$ cat src/rtl/mult_pkg.sv
// Shared sizing defaults and FSM state encoding for the product
// datapath and its BCD output formatter.
package mult_pkg;

   localparam int W      = 8;
   localparam int PROD_W = 2 * W;
   localparam int DIGITS = 5;

   localparam logic [1:0] S_IDLE  = 2'd0;
   localparam logic [1:0] S_SHIFT = 2'd1;
   localparam logic [1:0] S_DONE  = 2'd2;

endpackage

$ cat src/rtl/product_bcd_formatter_if.sv
// Handshake and result bundle between the product-sign register
// stage and the BCD formatter.
interface product_bcd_formatter_if #(
   parameter int W      = mult_pkg::W,
   parameter int DIGITS = mult_pkg::DIGITS
);

   localparam int PROD_W = 2 * W;

   logic                start;
   logic [PROD_W-1:0]   magnitude;
   logic                negativeProductFlag;
   logic                busy;
   logic                done;
   logic [PROD_W:0]     signedProduct;
   logic                signOut;
   logic [4*DIGITS-1:0] bcd;
   logic [DIGITS-1:0]   digitValid;

   modport master (
      output start, magnitude, negativeProductFlag,
      input  busy, done, signedProduct, signOut, bcd, digitValid
   );

   modport slave (
      input  start, magnitude, negativeProductFlag,
      output busy, done, signedProduct, signOut, bcd, digitValid
   );

endinterface

$ cat src/rtl/bcd_add3_digit.sv
// Double-dabble digit correction: a digit of 5..9 becomes 8..12 so
// the following left shift carries into the next decimal digit.
module bcd_add3_digit (
   input  logic [3:0] d,
   output logic [3:0] q
);

   assign q = (d >= 4'd5) ? d + 4'd3 : d;

endmodule

$ cat src/rtl/product_bcd_formatter.sv
// Signed-product and sequential BCD formatter, one magnitude bit per clock.
// Build option: LEADING_ZERO_BLANK_EN masks leading zero digits.
module product_bcd_formatter
   import mult_pkg::*;
#(
   parameter int W      = 8,
   parameter int DIGITS = 5
) (
   input logic                    clk,
   input logic                    rst_n,
   product_bcd_formatter_if.slave bus
);

   localparam int PROD_W = 2 * W;
   localparam int BCD_W  = 4 * DIGITS;
   localparam int CNT_W  = $clog2(PROD_W + 1);

   logic [1:0]        state;
   logic [PROD_W-1:0] shift_reg;
   logic [BCD_W-1:0]  acc;
   logic [BCD_W-1:0]  acc_fix;
   logic [CNT_W-1:0]  bit_count;
   logic [DIGITS-1:0] valid_mask;

   for (genvar g = 0; g < DIGITS; g++) begin : g_fix
      bcd_add3_digit u_fix (
         .d (acc[4*g +: 4]),
         .q (acc_fix[4*g +: 4])
      );
   end

`ifdef LEADING_ZERO_BLANK_EN
   logic seen;

   // Scan from the top digit down; digit 0 stays lit so zero shows "0".
   always_comb begin
      seen       = 1'b0;
      valid_mask = '0;
      for (int i = DIGITS - 1; i >= 0; i--) begin
         seen          = seen | (acc[4*i +: 4] != 4'd0);
         valid_mask[i] = seen | (i == 0);
      end
   end
`else
   always_comb begin
      valid_mask = '1;
   end
`endif

   always_ff @(posedge clk) begin
      if (!rst_n) begin
         state             <= S_IDLE;
         shift_reg         <= '0;
         acc               <= '0;
         bit_count         <= '0;
         bus.busy          <= 1'b0;
         bus.done          <= 1'b0;
         bus.signedProduct <= '0;
         bus.signOut       <= 1'b0;
         bus.bcd           <= '0;
         bus.digitValid    <= '0;
      end else begin
         unique case (state)
            S_IDLE: begin
               bus.done <= 1'b0;
               if (bus.start) begin
                  shift_reg <= bus.magnitude;
                  acc       <= '0;
                  bit_count <= CNT_W'(PROD_W);
                  // Extra top bit keeps full-scale magnitudes from overflowing.
                  bus.signedProduct <= bus.negativeProductFlag
                                     ? -{1'b0, bus.magnitude}
                                     : {1'b0, bus.magnitude};
                  bus.signOut <= bus.negativeProductFlag
                               & (|bus.magnitude);
                  bus.busy    <= 1'b1;
                  state       <= S_SHIFT;
               end
            end
            S_SHIFT: begin
               {acc, shift_reg} <= {acc_fix, shift_reg} << 1;
               bit_count        <= bit_count - 1'b1;
               if (bit_count == CNT_W'(1)) begin
                  state <= S_DONE;
               end
            end
            S_DONE: begin
               bus.bcd        <= acc;
               bus.digitValid <= valid_mask;
               bus.done       <= 1'b1;
               bus.busy       <= 1'b0;
               state          <= S_IDLE;
            end
            default: begin
               state <= S_IDLE;
            end
         endcase
      end
   end

endmodule

$ cat src/flat_wrapper.sv
// flat-port wrapper written by rule: the top's interface ports become plain ports
module product_bcd_formatter_flat import mult_pkg::*;
#(
   parameter int W      = 8,
   parameter int DIGITS = 5
)
  (clk, rst_n, bus_start, bus_magnitude, bus_negativeProductFlag, bus_busy, bus_done, bus_signedProduct, bus_signOut, bus_bcd, bus_digitValid);
  product_bcd_formatter_if #(.W(W), .DIGITS(DIGITS)) bus_i ();
  input logic clk;
  input logic rst_n;
  input wire logic [$bits(bus_i.start)-1:0] bus_start;
  input wire logic [$bits(bus_i.magnitude)-1:0] bus_magnitude;
  input wire logic [$bits(bus_i.negativeProductFlag)-1:0] bus_negativeProductFlag;
  output wire logic [$bits(bus_i.busy)-1:0] bus_busy;
  output wire logic [$bits(bus_i.done)-1:0] bus_done;
  output wire logic [$bits(bus_i.signedProduct)-1:0] bus_signedProduct;
  output wire logic [$bits(bus_i.signOut)-1:0] bus_signOut;
  output wire logic [$bits(bus_i.bcd)-1:0] bus_bcd;
  output wire logic [$bits(bus_i.digitValid)-1:0] bus_digitValid;
  assign bus_i.start = bus_start;
  assign bus_i.magnitude = bus_magnitude;
  assign bus_i.negativeProductFlag = bus_negativeProductFlag;
  assign bus_busy = bus_i.busy;
  assign bus_done = bus_i.done;
  assign bus_signedProduct = bus_i.signedProduct;
  assign bus_signOut = bus_i.signOut;
  assign bus_bcd = bus_i.bcd;
  assign bus_digitValid = bus_i.digitValid;
  product_bcd_formatter #(.W(W), .DIGITS(DIGITS)) u_core (.clk(clk), .rst_n(rst_n), .bus(bus_i));
endmodule
$ cat config.mk
export PLATFORM = asap7
export DESIGN_NAME = product_bcd_formatter_flat
export DESIGN_NICKNAME = d
export VERILOG_FILES = /design/src/rtl/mult_pkg.sv /design/src/rtl/product_bcd_formatter_if.sv /design/src/rtl/bcd_add3_digit.sv /design/src/rtl/product_bcd_formatter.sv /design/src/flat_wrapper.sv
export SDC_FILE = /design/constraint.sdc
export NUM_CORES = 1
export LEC_CHECK = 0
export BUFFER_PORTS_ARGS = -buffer_cell BUFx2_ASAP7_75t_R
export CAP_MARGIN = 20
export CORE_MARGIN = 1.2
export CORE_UTILIZATION = 40
export CORNER = TC
export CTS_CLUSTER_DIAMETER = 30
export DETAILED_ROUTE_END_ITERATION = 16
export SLEW_MARGIN = 20
export SYNTH_ARGS = -nofsm -noshare
export SYNTH_HDL_FRONTEND = slang
export SYNTH_SLANG_ARGS = --single-unit
$ cat constraint.sdc
# times in ps, capacitances in fF
create_clock -name clk -period 210 [get_ports clk]
set_input_delay 42 -clock clk [delete_from_list [all_inputs] [get_ports clk]]
set_output_delay 42 -clock clk [all_outputs]
set_load 1 [all_outputs]
### Yosys cells after proc, flatten, opt, wreduce, memory -nomap -nowiden

Cells that the tools add are included.

| word-level totals | value |
|---|---|
| register bits after elaboration | 84 |
| input bits | 20 |
| output and inout port bits | 45 |
| logic and storage cells | 54 |

| cells by class | value |
|---|---|
| $add $sub $neg | 7 |
| $lt $le $gt $ge | 5 |
| equal/unequal tests | 5 |
| mux-type cells | 18 |
| bitwise gates (word level) | 1 |
| reductions and logical operators | 8 |

Operators by type and width:

| cell | count |
|---|---|
| one-hot mux 20 bit (2 select lines) | 1 |
| one-hot mux 16 bit (2 select lines) | 1 |
| greater-or-equal comparator 4 x 3 -> 1 bit, second input constant | 5 |
| two-way mux 20 bit | 1 |
| two-way mux 17 bit | 1 |
| negation 16 -> 17 bit | 1 |
| adder 4 x 2 -> 4 bit, second input constant | 4 |
| two-way mux 16 bit | 1 |
| two-way mux 4 bit | 4 |
| OR reduction 16 bit | 1 |
| one-hot mux 5 bit (2 select lines) | 1 |
| AND reduction 2 bit | 4 |
| equality test 5 x 1 -> 1 bit, second input constant | 1 |
| two-way mux 5 bit | 1 |
| subtractor 5 x 1 -> 5 bit, second input constant | 1 |
| two-way mux 2 bit | 2 |
| one-hot mux 1 bit (2 select lines) | 2 |
| one-hot mux 2 bit (2 select lines) | 1 |
| nonzero test 2 bit | 2 |
| adder 3 x 2 -> 3 bit, second input constant | 1 |
| two-way mux 3 bit | 1 |
| equality test 2 x 1 -> 1 bit, second input constant | 1 |
| equality test 2 bit, second input constant | 1 |
| logical NOT 2 bit | 1 |
| 4 further kinds | 4 |

### Depth between registers and ports, before layout

Gate-level depths: netlist of run 1.

| depth | value |
|---|---|
| depth after elaboration | 3 |
| mapped depth | 7 |
| mapped depth without buffers | 4 |

### Hierarchy

Synthesis of run 1 repeated with hierarchy kept, for this count alone.

| second synthesis, totals | value |
|---|---|
| cells, all modules | 515 |
| area, all modules | 63.073 um2 |

Modules (own cells, without submodules):

| module | times used | cells each | area an instance (um2) | seq. area each (um2) |
|---|---|---|---|---|
| product_bcd_formatter | 1 | 450 | 56.658 | 24.203 |
| bcd_add3_digit | 5 | 13 | 1.283 | 0.000 |

### Worst setup path before layout of run 1

No wires, ideal clock.

| path | value |
|---|---|
| path kind | reg2reg |
| from | register u_core.state[1] |
| to | register u_core.acc[15] |
| library setup time | 17.9 ps |
| arrival time | 197.6 ps |
| data required time | 192.1 ps |
| setup slack | -5.6 ps |
| cell stages (with the launch flop) | 6 |
| path buffers | 2 |
| clock period less this slack | 215.6 ps |
| cell sequence | DFFHQNx1 > BUFx2 > AND2x2 > BUFx2 > AND4x1 > OA21x2 |

| between the ends | value |
|---|---|
| word-level cells in the longest chain between the ends | 3 |
| elaborated cells between the ends (all ways) | 6 |
| those cells by class | eq/ne (2); mux (1); reduce/logical (3) |

RTL lines:

| what | RTL line | source |
|---|---|---|
| start, declared | product_bcd_formatter.sv:18 | `logic [1:0] state;` |
| start signal, assigned | product_bcd_formatter.sv:52 | `state <= S_IDLE;` |
| start signal, assigned | product_bcd_formatter.sv:77 | `state <= S_SHIFT;` |
| start signal, assigned | product_bcd_formatter.sv:84 | `state <= S_DONE;` |
| equality test 2 x 1 -> 1 bit / logical NOT 2 bit (equally long branches) | product_bcd_formatter.sv:63 | `unique case (state)` |
| nonzero test 2 bit (no line) / inequality test 2 bit (equally long branches) | n/a |  |
| AND reduction 2 bit (no line) | n/a |  |
| end signal, assigned | product_bcd_formatter.sv:81 | `{acc, shift_reg} <= {acc_fix, shift_reg} << 1;` |
| end, declared | product_bcd_formatter.sv:20 | `logic [BCD_W-1:0] acc;` |

Parallel ways exist; a longest one is shown, timed or not.
A chain may end at the register's enable or synchronous reset.

### Worst setup path after layout of run 1

| path | value |
|---|---|
| from | register u_core.state[1] |
| to | register u_core.acc[12] |

Same word-level chain as after synthesis.

==> key figures, run 1 <==
Route
  – Vias per cell: between 6 and 7
  – Via count: slightly below 5k
  – Residual DRC count: 0
  – Post-DRT Antenna Nets: 0
  – Initial drt markers: around 150
  – Routed WL per cell: 1.953 um
  – Routed WL: about 1400 um
  – 1st-pass router iterations: 4

STA
  – Highest clock rate: ~4500 MHz
  – Measured slew at the worst slew-check pin: between 60 and 70 ps
  – Slew Limit Fails: 0
  – Period utilization: 106.6%
  – Period minus WS final: ~220 ps
  – Worst slew margin: between 70 and 80%
  – Hold Vio Cnt, Final: 0
  – Setup-failing EPs final: 56
  – Unrepaired setup endpoints after global routing: yes
  – Final worst slack: -13.88 ps
  – Final Skew: approximately 5 ps

Finish
  – Final core occ: roughly 52%
  – Largest registers: u_core.acc x20, u_core.bus.bcd x20
  – P&R area growth vs syn: 25.11%
  – Final layout net count: around 650
  – Share of cells above drive strength 1: about 46%
  – Antenna cells: 0
  – Final instance count without filler cells: just over 700

Placed design
  – Post-Place Setup Slack: -20.45 ps
  – Post-detail-place hpwl: a little under 1000 um
  – DP Cell Count: approximately 690
  – Port Buf Inserts: 64
  – GP Congestion: 0.5242

Setup path
  – R2R setup slack: -14 ps
  – Worst r2r path cells: 5
  – Critical path data arrival time: between 200 and 300 ps
  – CP Data Required Time: 272 ps
  – Worst Setup EP: u_core.acc[12]
  – Crit path from: u_core.state[1]
  – R2r startpoint: u_core.state[1]
  – Startpoint types: flip-flop
  – Critical path class: flip-flop to flip-flop
  – Crit-path max FO: 8
  – Worst r2r dst: u_core.acc[12]
  – Setup crit end kind: flip-flop

Synth
  – Yosys top cell area share: about two fifths
  – Most common cell in the netlist: INVx1
  – Synth warn: 1
  – Seq cells post-synth: 83
  – Syn avg cell area: 0.1235 um^2
  – Mapped Nets: approximately 530
  – Yosys cell types: 34
  – Netlist Area Pre-Place: 62.59 um^2
  – Most area-hungry cell type in the Yosys netlist: DFFHQNx1
  – Main synth FF type: DFFHQNx1
  – Synth area leaders: DFFHQNx1, OA211x2, INVx1, OA21x2, AO21x1
  – Register area share after synthesis: between 30% and 40%
  – Ys async rst share: 0%
  – Most instantiated cells after synthesis: INVx1, DFFHQNx1, OA211x2
  – Cells after Synth: around 510

Power and ir drop
  – Power Total: 1.160 mW
  – Seq pwr share: approximately 45%
  – Power per Cell Area: about 15000 nW/um^2
  – P_int: between 0.8 and 0.9 mW
  – Switching portion of total power: between 20% and 30%
  – Comb power frac: slightly above 20%
  – Clock share of power: 35.1%
  – P_sw: between 0.2 and 0.3 mW
  – Max VDD drop: just over 5 mV
  – Leak pwr: ~80 nW

Run
  – Max_cap viols: 0

Clock tree
  – CTS Buf Count: 9
  – Root cell of the clock tree: BUFx4
  – Hold Buf Count CTS: 0
  – Clk pin slew, worst setup/hold paths: approximately 26 ps
  – Maximum root-to-sink buffer count: 2
  – Skew-Pair Late Insertion Delay: 67 ps
  – Sink Count: 83
  – H-tree levels: 3
  – TritonCTS clock tree: built

Floorplan
  – Starting density of the core: 41.48%
  – Area of the die: between 200 and 250 um^2
  – Io pins: 65
  – Die X: about 15 um
  – Core Footprint: roughly 150 um^2
  – # rows: 45
  – Die Span Y: between 10 and 15 um

GRT
  – Global route overflow: 0
  – First-pass GRT wire length: approximately 2200 um
  – Vias in the first global route: about 4.6k
  – Total track usage: under 10%
  – Largest net degree at the start of global routing: 32

Run status
  – Failing checks: setup timing
  – Outcome: finished with violations

Hold path
  – Worst Hold Class: primary input to flip-flop
how the worst min path moves through the flow:
stage,cells after the start,slack [ps],to,startpoint
2_1_floorplan,1,53,u_core.acc[0],u_core.shift_reg[15]
3_3_place_gp,1,55,u_core.acc[0],u_core.shift_reg[15]
3_5_place_dp,1,54,u_core.acc[0],u_core.shift_reg[15]
4_1_cts,2,11,u_core.acc[3],rst_n
5_1_grt,2,10,u_core.acc[19],rst_n
6_report,2,13,u_core.acc[3],rst_n
critical path: stages, from the launching register on:
cell and delay, ps:
DFFHQNx1 75, INVx2 21, AO21x2 42, BUFx6f 29
AO32x1 32, AND2x2 20
layout make-up:
| cell class | count | area [um^2] |
|---|---|---|
| clock buffers | 15 | 2.522 |
| fillers | 811 | 72.59 |
| inverters | 86 | 3.849 |
| multi-input cells | 302 | 32.03 |
| flip-flops and latches | 83 | 24.22 |
| well taps | 90 | 2.624 |
| repair buffers | 142 | 13.01 |
| repair inverters | 1 | 0.05832 |
power by group through the flow:
stage	registers (mW)	logic (mW)	clock network, mW
after global placement	0.536	0.220	0
final	0.517	0.236	0.407
after detailed placement	0.536	0.220	0
after floorplan	0.534	0.157	0
after global routing	0.519	0.247	0.425
after CTS	0.517	0.232	0.410
cell usage in the layout, fill, tap and decap left out, types with 10 or more instances in the layout:
| cell | instances |
|---|---|
| AND3x1 | 20 |
| OA21x2 | 32 |
| OR3x1 | 29 |
| BUFx3 | 61 |
| BUFx4 | 10 |
| AND4x1 | 13 |
| DFFHQNx1 | 82 |
| NAND2x1 | 29 |
| AO21x1 | 32 |
| BUFx2 | 59 |
| AO32x1 | 14 |
| OA211x2 | 53 |
| BUFx6f | 18 |
| INVx1 | 83 |
through the flow:
step | TNS (ps) | instance area [um^2] | hold WS (ps)
after floorplan | -0.9320 | 62.66 | 52.54
after global placement | -746.9 | 73.40 | 54.81
after detailed placement | -827.2 | 73.40 | 53.52
after CTS | -295.5 | 77.38 | 11.18
after global routing | -786.8 | 78.31 | 9.612
final | -493.1 | 78.31 | 12.99
per-layer routing:
metal | global-route usage (%) | wire length [um] | up-vias
M7 | 0 | 0 | -
M6 | 0 | 0 | 0
M5 | 2.859 | 47 | 0
M4 | 2.097 | 93 | 47
M3 | 15.30 | 696 | 239
M2 | 16.35 | 566 | 2687
M1 | - | - | 1988
kinds of logic (layout without fill, tap and decap cells):
family	after synthesis	after routing	synth area share, %
AOI/OAI and AO/OA	152	152	27.11
buffers and inverters	125	244	11.18
xor gates and xnor gates	15	15	3.843
DFF	83	83	38.67
and+or+nand+nor	132	135	19.19
repair_timing:
action	4_1_cts	5_1_grt
setup buffers	6	3
gates resized for setup	17	9
pin swaps	12	8
setup endpoints to repair	78	73
cloned	3	3
Note: power is estimated with default switching activity, not from simulation.
==> run 2: changes to the inputs <==
--- a/config.mk
+++ b/config.mk
@@ -8,10 +8,12 @@
 export BUFFER_PORTS_ARGS = -buffer_cell BUFx2_ASAP7_75t_R
 export CAP_MARGIN = 20
 export CORE_MARGIN = 1.2
-export CORE_UTILIZATION = 40
+export CORE_UTILIZATION = 45
 export CORNER = TC
 export CTS_CLUSTER_DIAMETER = 30
 export DETAILED_ROUTE_END_ITERATION = 16
+export PLACE_DENSITY = 0.66
+export SETUP_SLACK_MARGIN = 20.0
 export SLEW_MARGIN = 20
 export SYNTH_ARGS = -nofsm -noshare
 export SYNTH_HDL_FRONTEND = slang
==> constraint.sdc (replaced) <==
# times in ps, capacitances in fF
create_clock -name clk -period 280 [get_ports clk]
set_input_delay 56 -clock clk [delete_from_list [all_inputs] [get_ports clk]]
set_output_delay 56 -clock clk [all_outputs]
set_load 1 [all_outputs]
==> run 2 against run 1 <==
  * Total power down 37%
  * Worst setup slack better by 42 ps
  * Wire length down 13%
  * Register-to-register slack better by 42 ps
  * Critical endpoint is now u_core.bit_count[1]
  * Die area down 9.4%
  * Final cell count down 10%
  * Non-clock buffer count down 65
  * Sequential share of layout area up 4.0 points
  * The run now ends clean
  * Global-route usage up 0.096 points
==> key figures, run 2 (synthesis gave the netlist of run 1 again) <==
Route
  – M2 Wirelength: 477 um (-16%)
  – 1st-pass router iterations: 4 (unchanged)
  – Routed WL: 1224 um (-13%)
  – Post-DRT Antenna Nets: 0 (unchanged)
  – Via count: 4524 (-8.8%)
  – M4 WL: 105 um (+13%)
  – Initial drt markers: 137 (-6.2%)
  – Vias per cell: 6.992 (+1.3%)
  – Residual DRC count: 0 (unchanged)
  – Routed M3 length: 593 um (-15%)
  – Routed WL per cell: 1.892 um (-3.1%)

Clock tree
  – TritonCTS clock tree: built
  – # Post-CTS Setup Buffers: 0 (-6)
  – Clk pin slew, worst setup/hold paths: 27 ps (about the same)
  – H-tree levels: 3 (unchanged)
  – Hold Buf Count CTS: 0 (unchanged)
  – CTS Buf Count: 9 (unchanged)
  – Root cell of the clock tree: BUFx4
  – Maximum root-to-sink buffer count: 2 (unchanged)
  – Sink Count: 83 (unchanged)
  – Skew-Pair Late Insertion Delay: 66 ps (about the same)
  – Post-cts sizing count: 0 (-17)

STA
  – Period minus WS final: 251.8 ps (+27.94 ps)
  – Unrepaired setup endpoints after global routing: no
  – Measured slew at the worst slew-check pin: 101.0 ps (+34.41 ps)
  – Post-route setup TNS: 0 ps (+493.1 ps)
  – Final Skew: 4.605 ps (-0.3075 ps)
  – Highest clock rate: 3971 MHz (-11%)
  – Hold Vio Cnt, Final: 0 (unchanged)
  – Setup-failing EPs final: 0 (-100%)
  – Slew Limit Fails: 0 (unchanged)
  – Worst slew margin: 68.43% (-11 points)
  – Period utilization: 89.94% (-17 points)

Finish
  – Final core occ: 51.01% (-0.88 points)
  – Antenna cells: 0 (unchanged)
  – Fillers: 698 (-14%)
  – Share of cells above drive strength 1: 39.57% (-6.9 points)
  – Most common cell after layout, fill and taps aside: INVx1
  – Final layout net count: 576 (-11%)
  – P&R area growth vs syn: 10.88%
  – Largest registers: u_core.acc x20, u_core.bus.bcd x20
  – Most frequent cells in the layout: INVx1, DFFHQNx1, BUFx2, OA211x2

Power and ir drop
  – Leak pwr: 63.15 nW (-19%)
  – Power per Cell Area: 10510 nW/um^2 (-29%)
  – Max VDD drop: 3.538 mV (-31%)

Run
  – Max_cap viols: 0 (unchanged)

Setup path
  – Top delay family on crit path: compound AO/OA/AOI/OAI gates
  – Startpoint types: flip-flop
  – Critical Path Max Stage Delay: 69 ps (-6 ps)
  – R2R setup slack: 28 ps (+42 ps)
  – Critical path data arrival time: 313 ps (+27 ps)
  – Critical path class: flip-flop to flip-flop
  – CP Data Required Time: 341 ps (+69 ps)
  – Critical path, cell by cell: INVx1 -> OR3x2 -> OA211x2 -> OA21x2
  – Crit-path max FO: 17 (+9)
  – Worst path buffer plus inverter count: 1 (-1)
  – Setup crit end kind: flip-flop
  – Crit-path slowest cell: DFFHQNx1

Run status
  – Outcome: completed

Hold path
  – Worst Hold Class: primary input to flip-flop

GRT
  – Total track usage: 7.632% (+0.096 points)
  – First-pass GRT wire length: 1989 um (-9.6%)
  – Largest net degree at the start of global routing: 35 (+9.4%)
  – Vias in the first global route: 4259 (-7.3%)
  – Global route overflow: 0 (unchanged)

Placed design
  – GP Congestion: 0.5602 (+6.9%)
  – Port Buf Inserts: 64 (unchanged)
  – Post-detail-place hpwl: 870.8 um (-12%)

Floorplan
  – Starting density of the core: 46.01% (+4.5 points)
  – Die Span Y: 14.19 um (-4.8%)
  – Core Footprint: 136.0 um^2 (-9.8%)
  – Area of the die: 201.4 um^2 (-9.4%)
  – # rows: 43 (-4.4%)
  – Io pins: 65 (unchanged)
  – Die X: 14.19 um (-4.8%)
[run 2: cell count changes in the layout (fill, tap and decap cells not counted), moves of 3 or more]
cell / change
AND2x4: -3
BUFx10: -3
BUFx2: +6
BUFx3: -51
BUFx6f: -15
INVx2: -3
INVx3: +4
[run 2: per-layer routing]
layer / vias up / global-route usage, % / share of wire (%)
M7: - / 0 / 0
M1: 1848 / - / -
M5: 0 / 2.276 / 3.9
M4: 45 / 3.375 / 8.6
M2: 2415 / 16.23 / 39
M6: 0 / 0 / 0
M3: 216 / 15.37 / 48
[run 2: final timing paths]
path                         from                           end  cells after the start
max reg2reg       u_core.state[1]           u_core.bit_count[1]                      4
min             bus_magnitude[14]  u_core.bus.signedProduct[14]                      3
max               u_core.state[1]           u_core.bit_count[1]                      4
min reg2reg  u_core.shift_reg[15]                 u_core.acc[0]                      1
[run 2: final cells by class]
type                            instances  area (um^2)  share of cell area (%)
Inverter                               86        3.820                   5.504
Sequential cell                        83        24.22                   34.89
Timing Repair Buffer                   77        5.978                   8.613
Tap cell                               86        2.508                   3.613
Clock inverter                          6       0.4957                  0.7143
Multi-Input combinational cell        299        31.39                   45.23
Clock buffer                           10       0.9914                   1.429
[run 2: per-stage QoR]
stage / total power [mW] / cell area [um^2] / std cells / hold WS, ps / setup WS, ps
6_report: 0.7294 / 69.40 / 647 / 30.17 / 28.18
5_1_grt: 0.7522 / 69.40 / 647 / 28.01 / 20.80
4_1_cts: 0.7339 / 69.39 / 647 / 29.31 / 30.17
3_5_place_dp: 0.5453 / 67.90 / 631 / 60.01 / 30.93
3_3_place_gp: 0.5447 / 67.90 / 631 / 60.51 / 32.31
2_1_floorplan: 0.5181 / 62.59 / 507 / 52.54 / 62.32
[run 2: tightest hold or removal path, cell delays in order]
cell and delay, ps:
BUFx2 18, AND3x1 17, AO211x2 23
[run 2: report_power, final]
part / switching [mW] / internal (mW)
clock: 0.127 / 0.0718
combinational: 0.0707 / 0.0711
sequential: 0.0124 / 0.376
total: 0.210 / 0.519
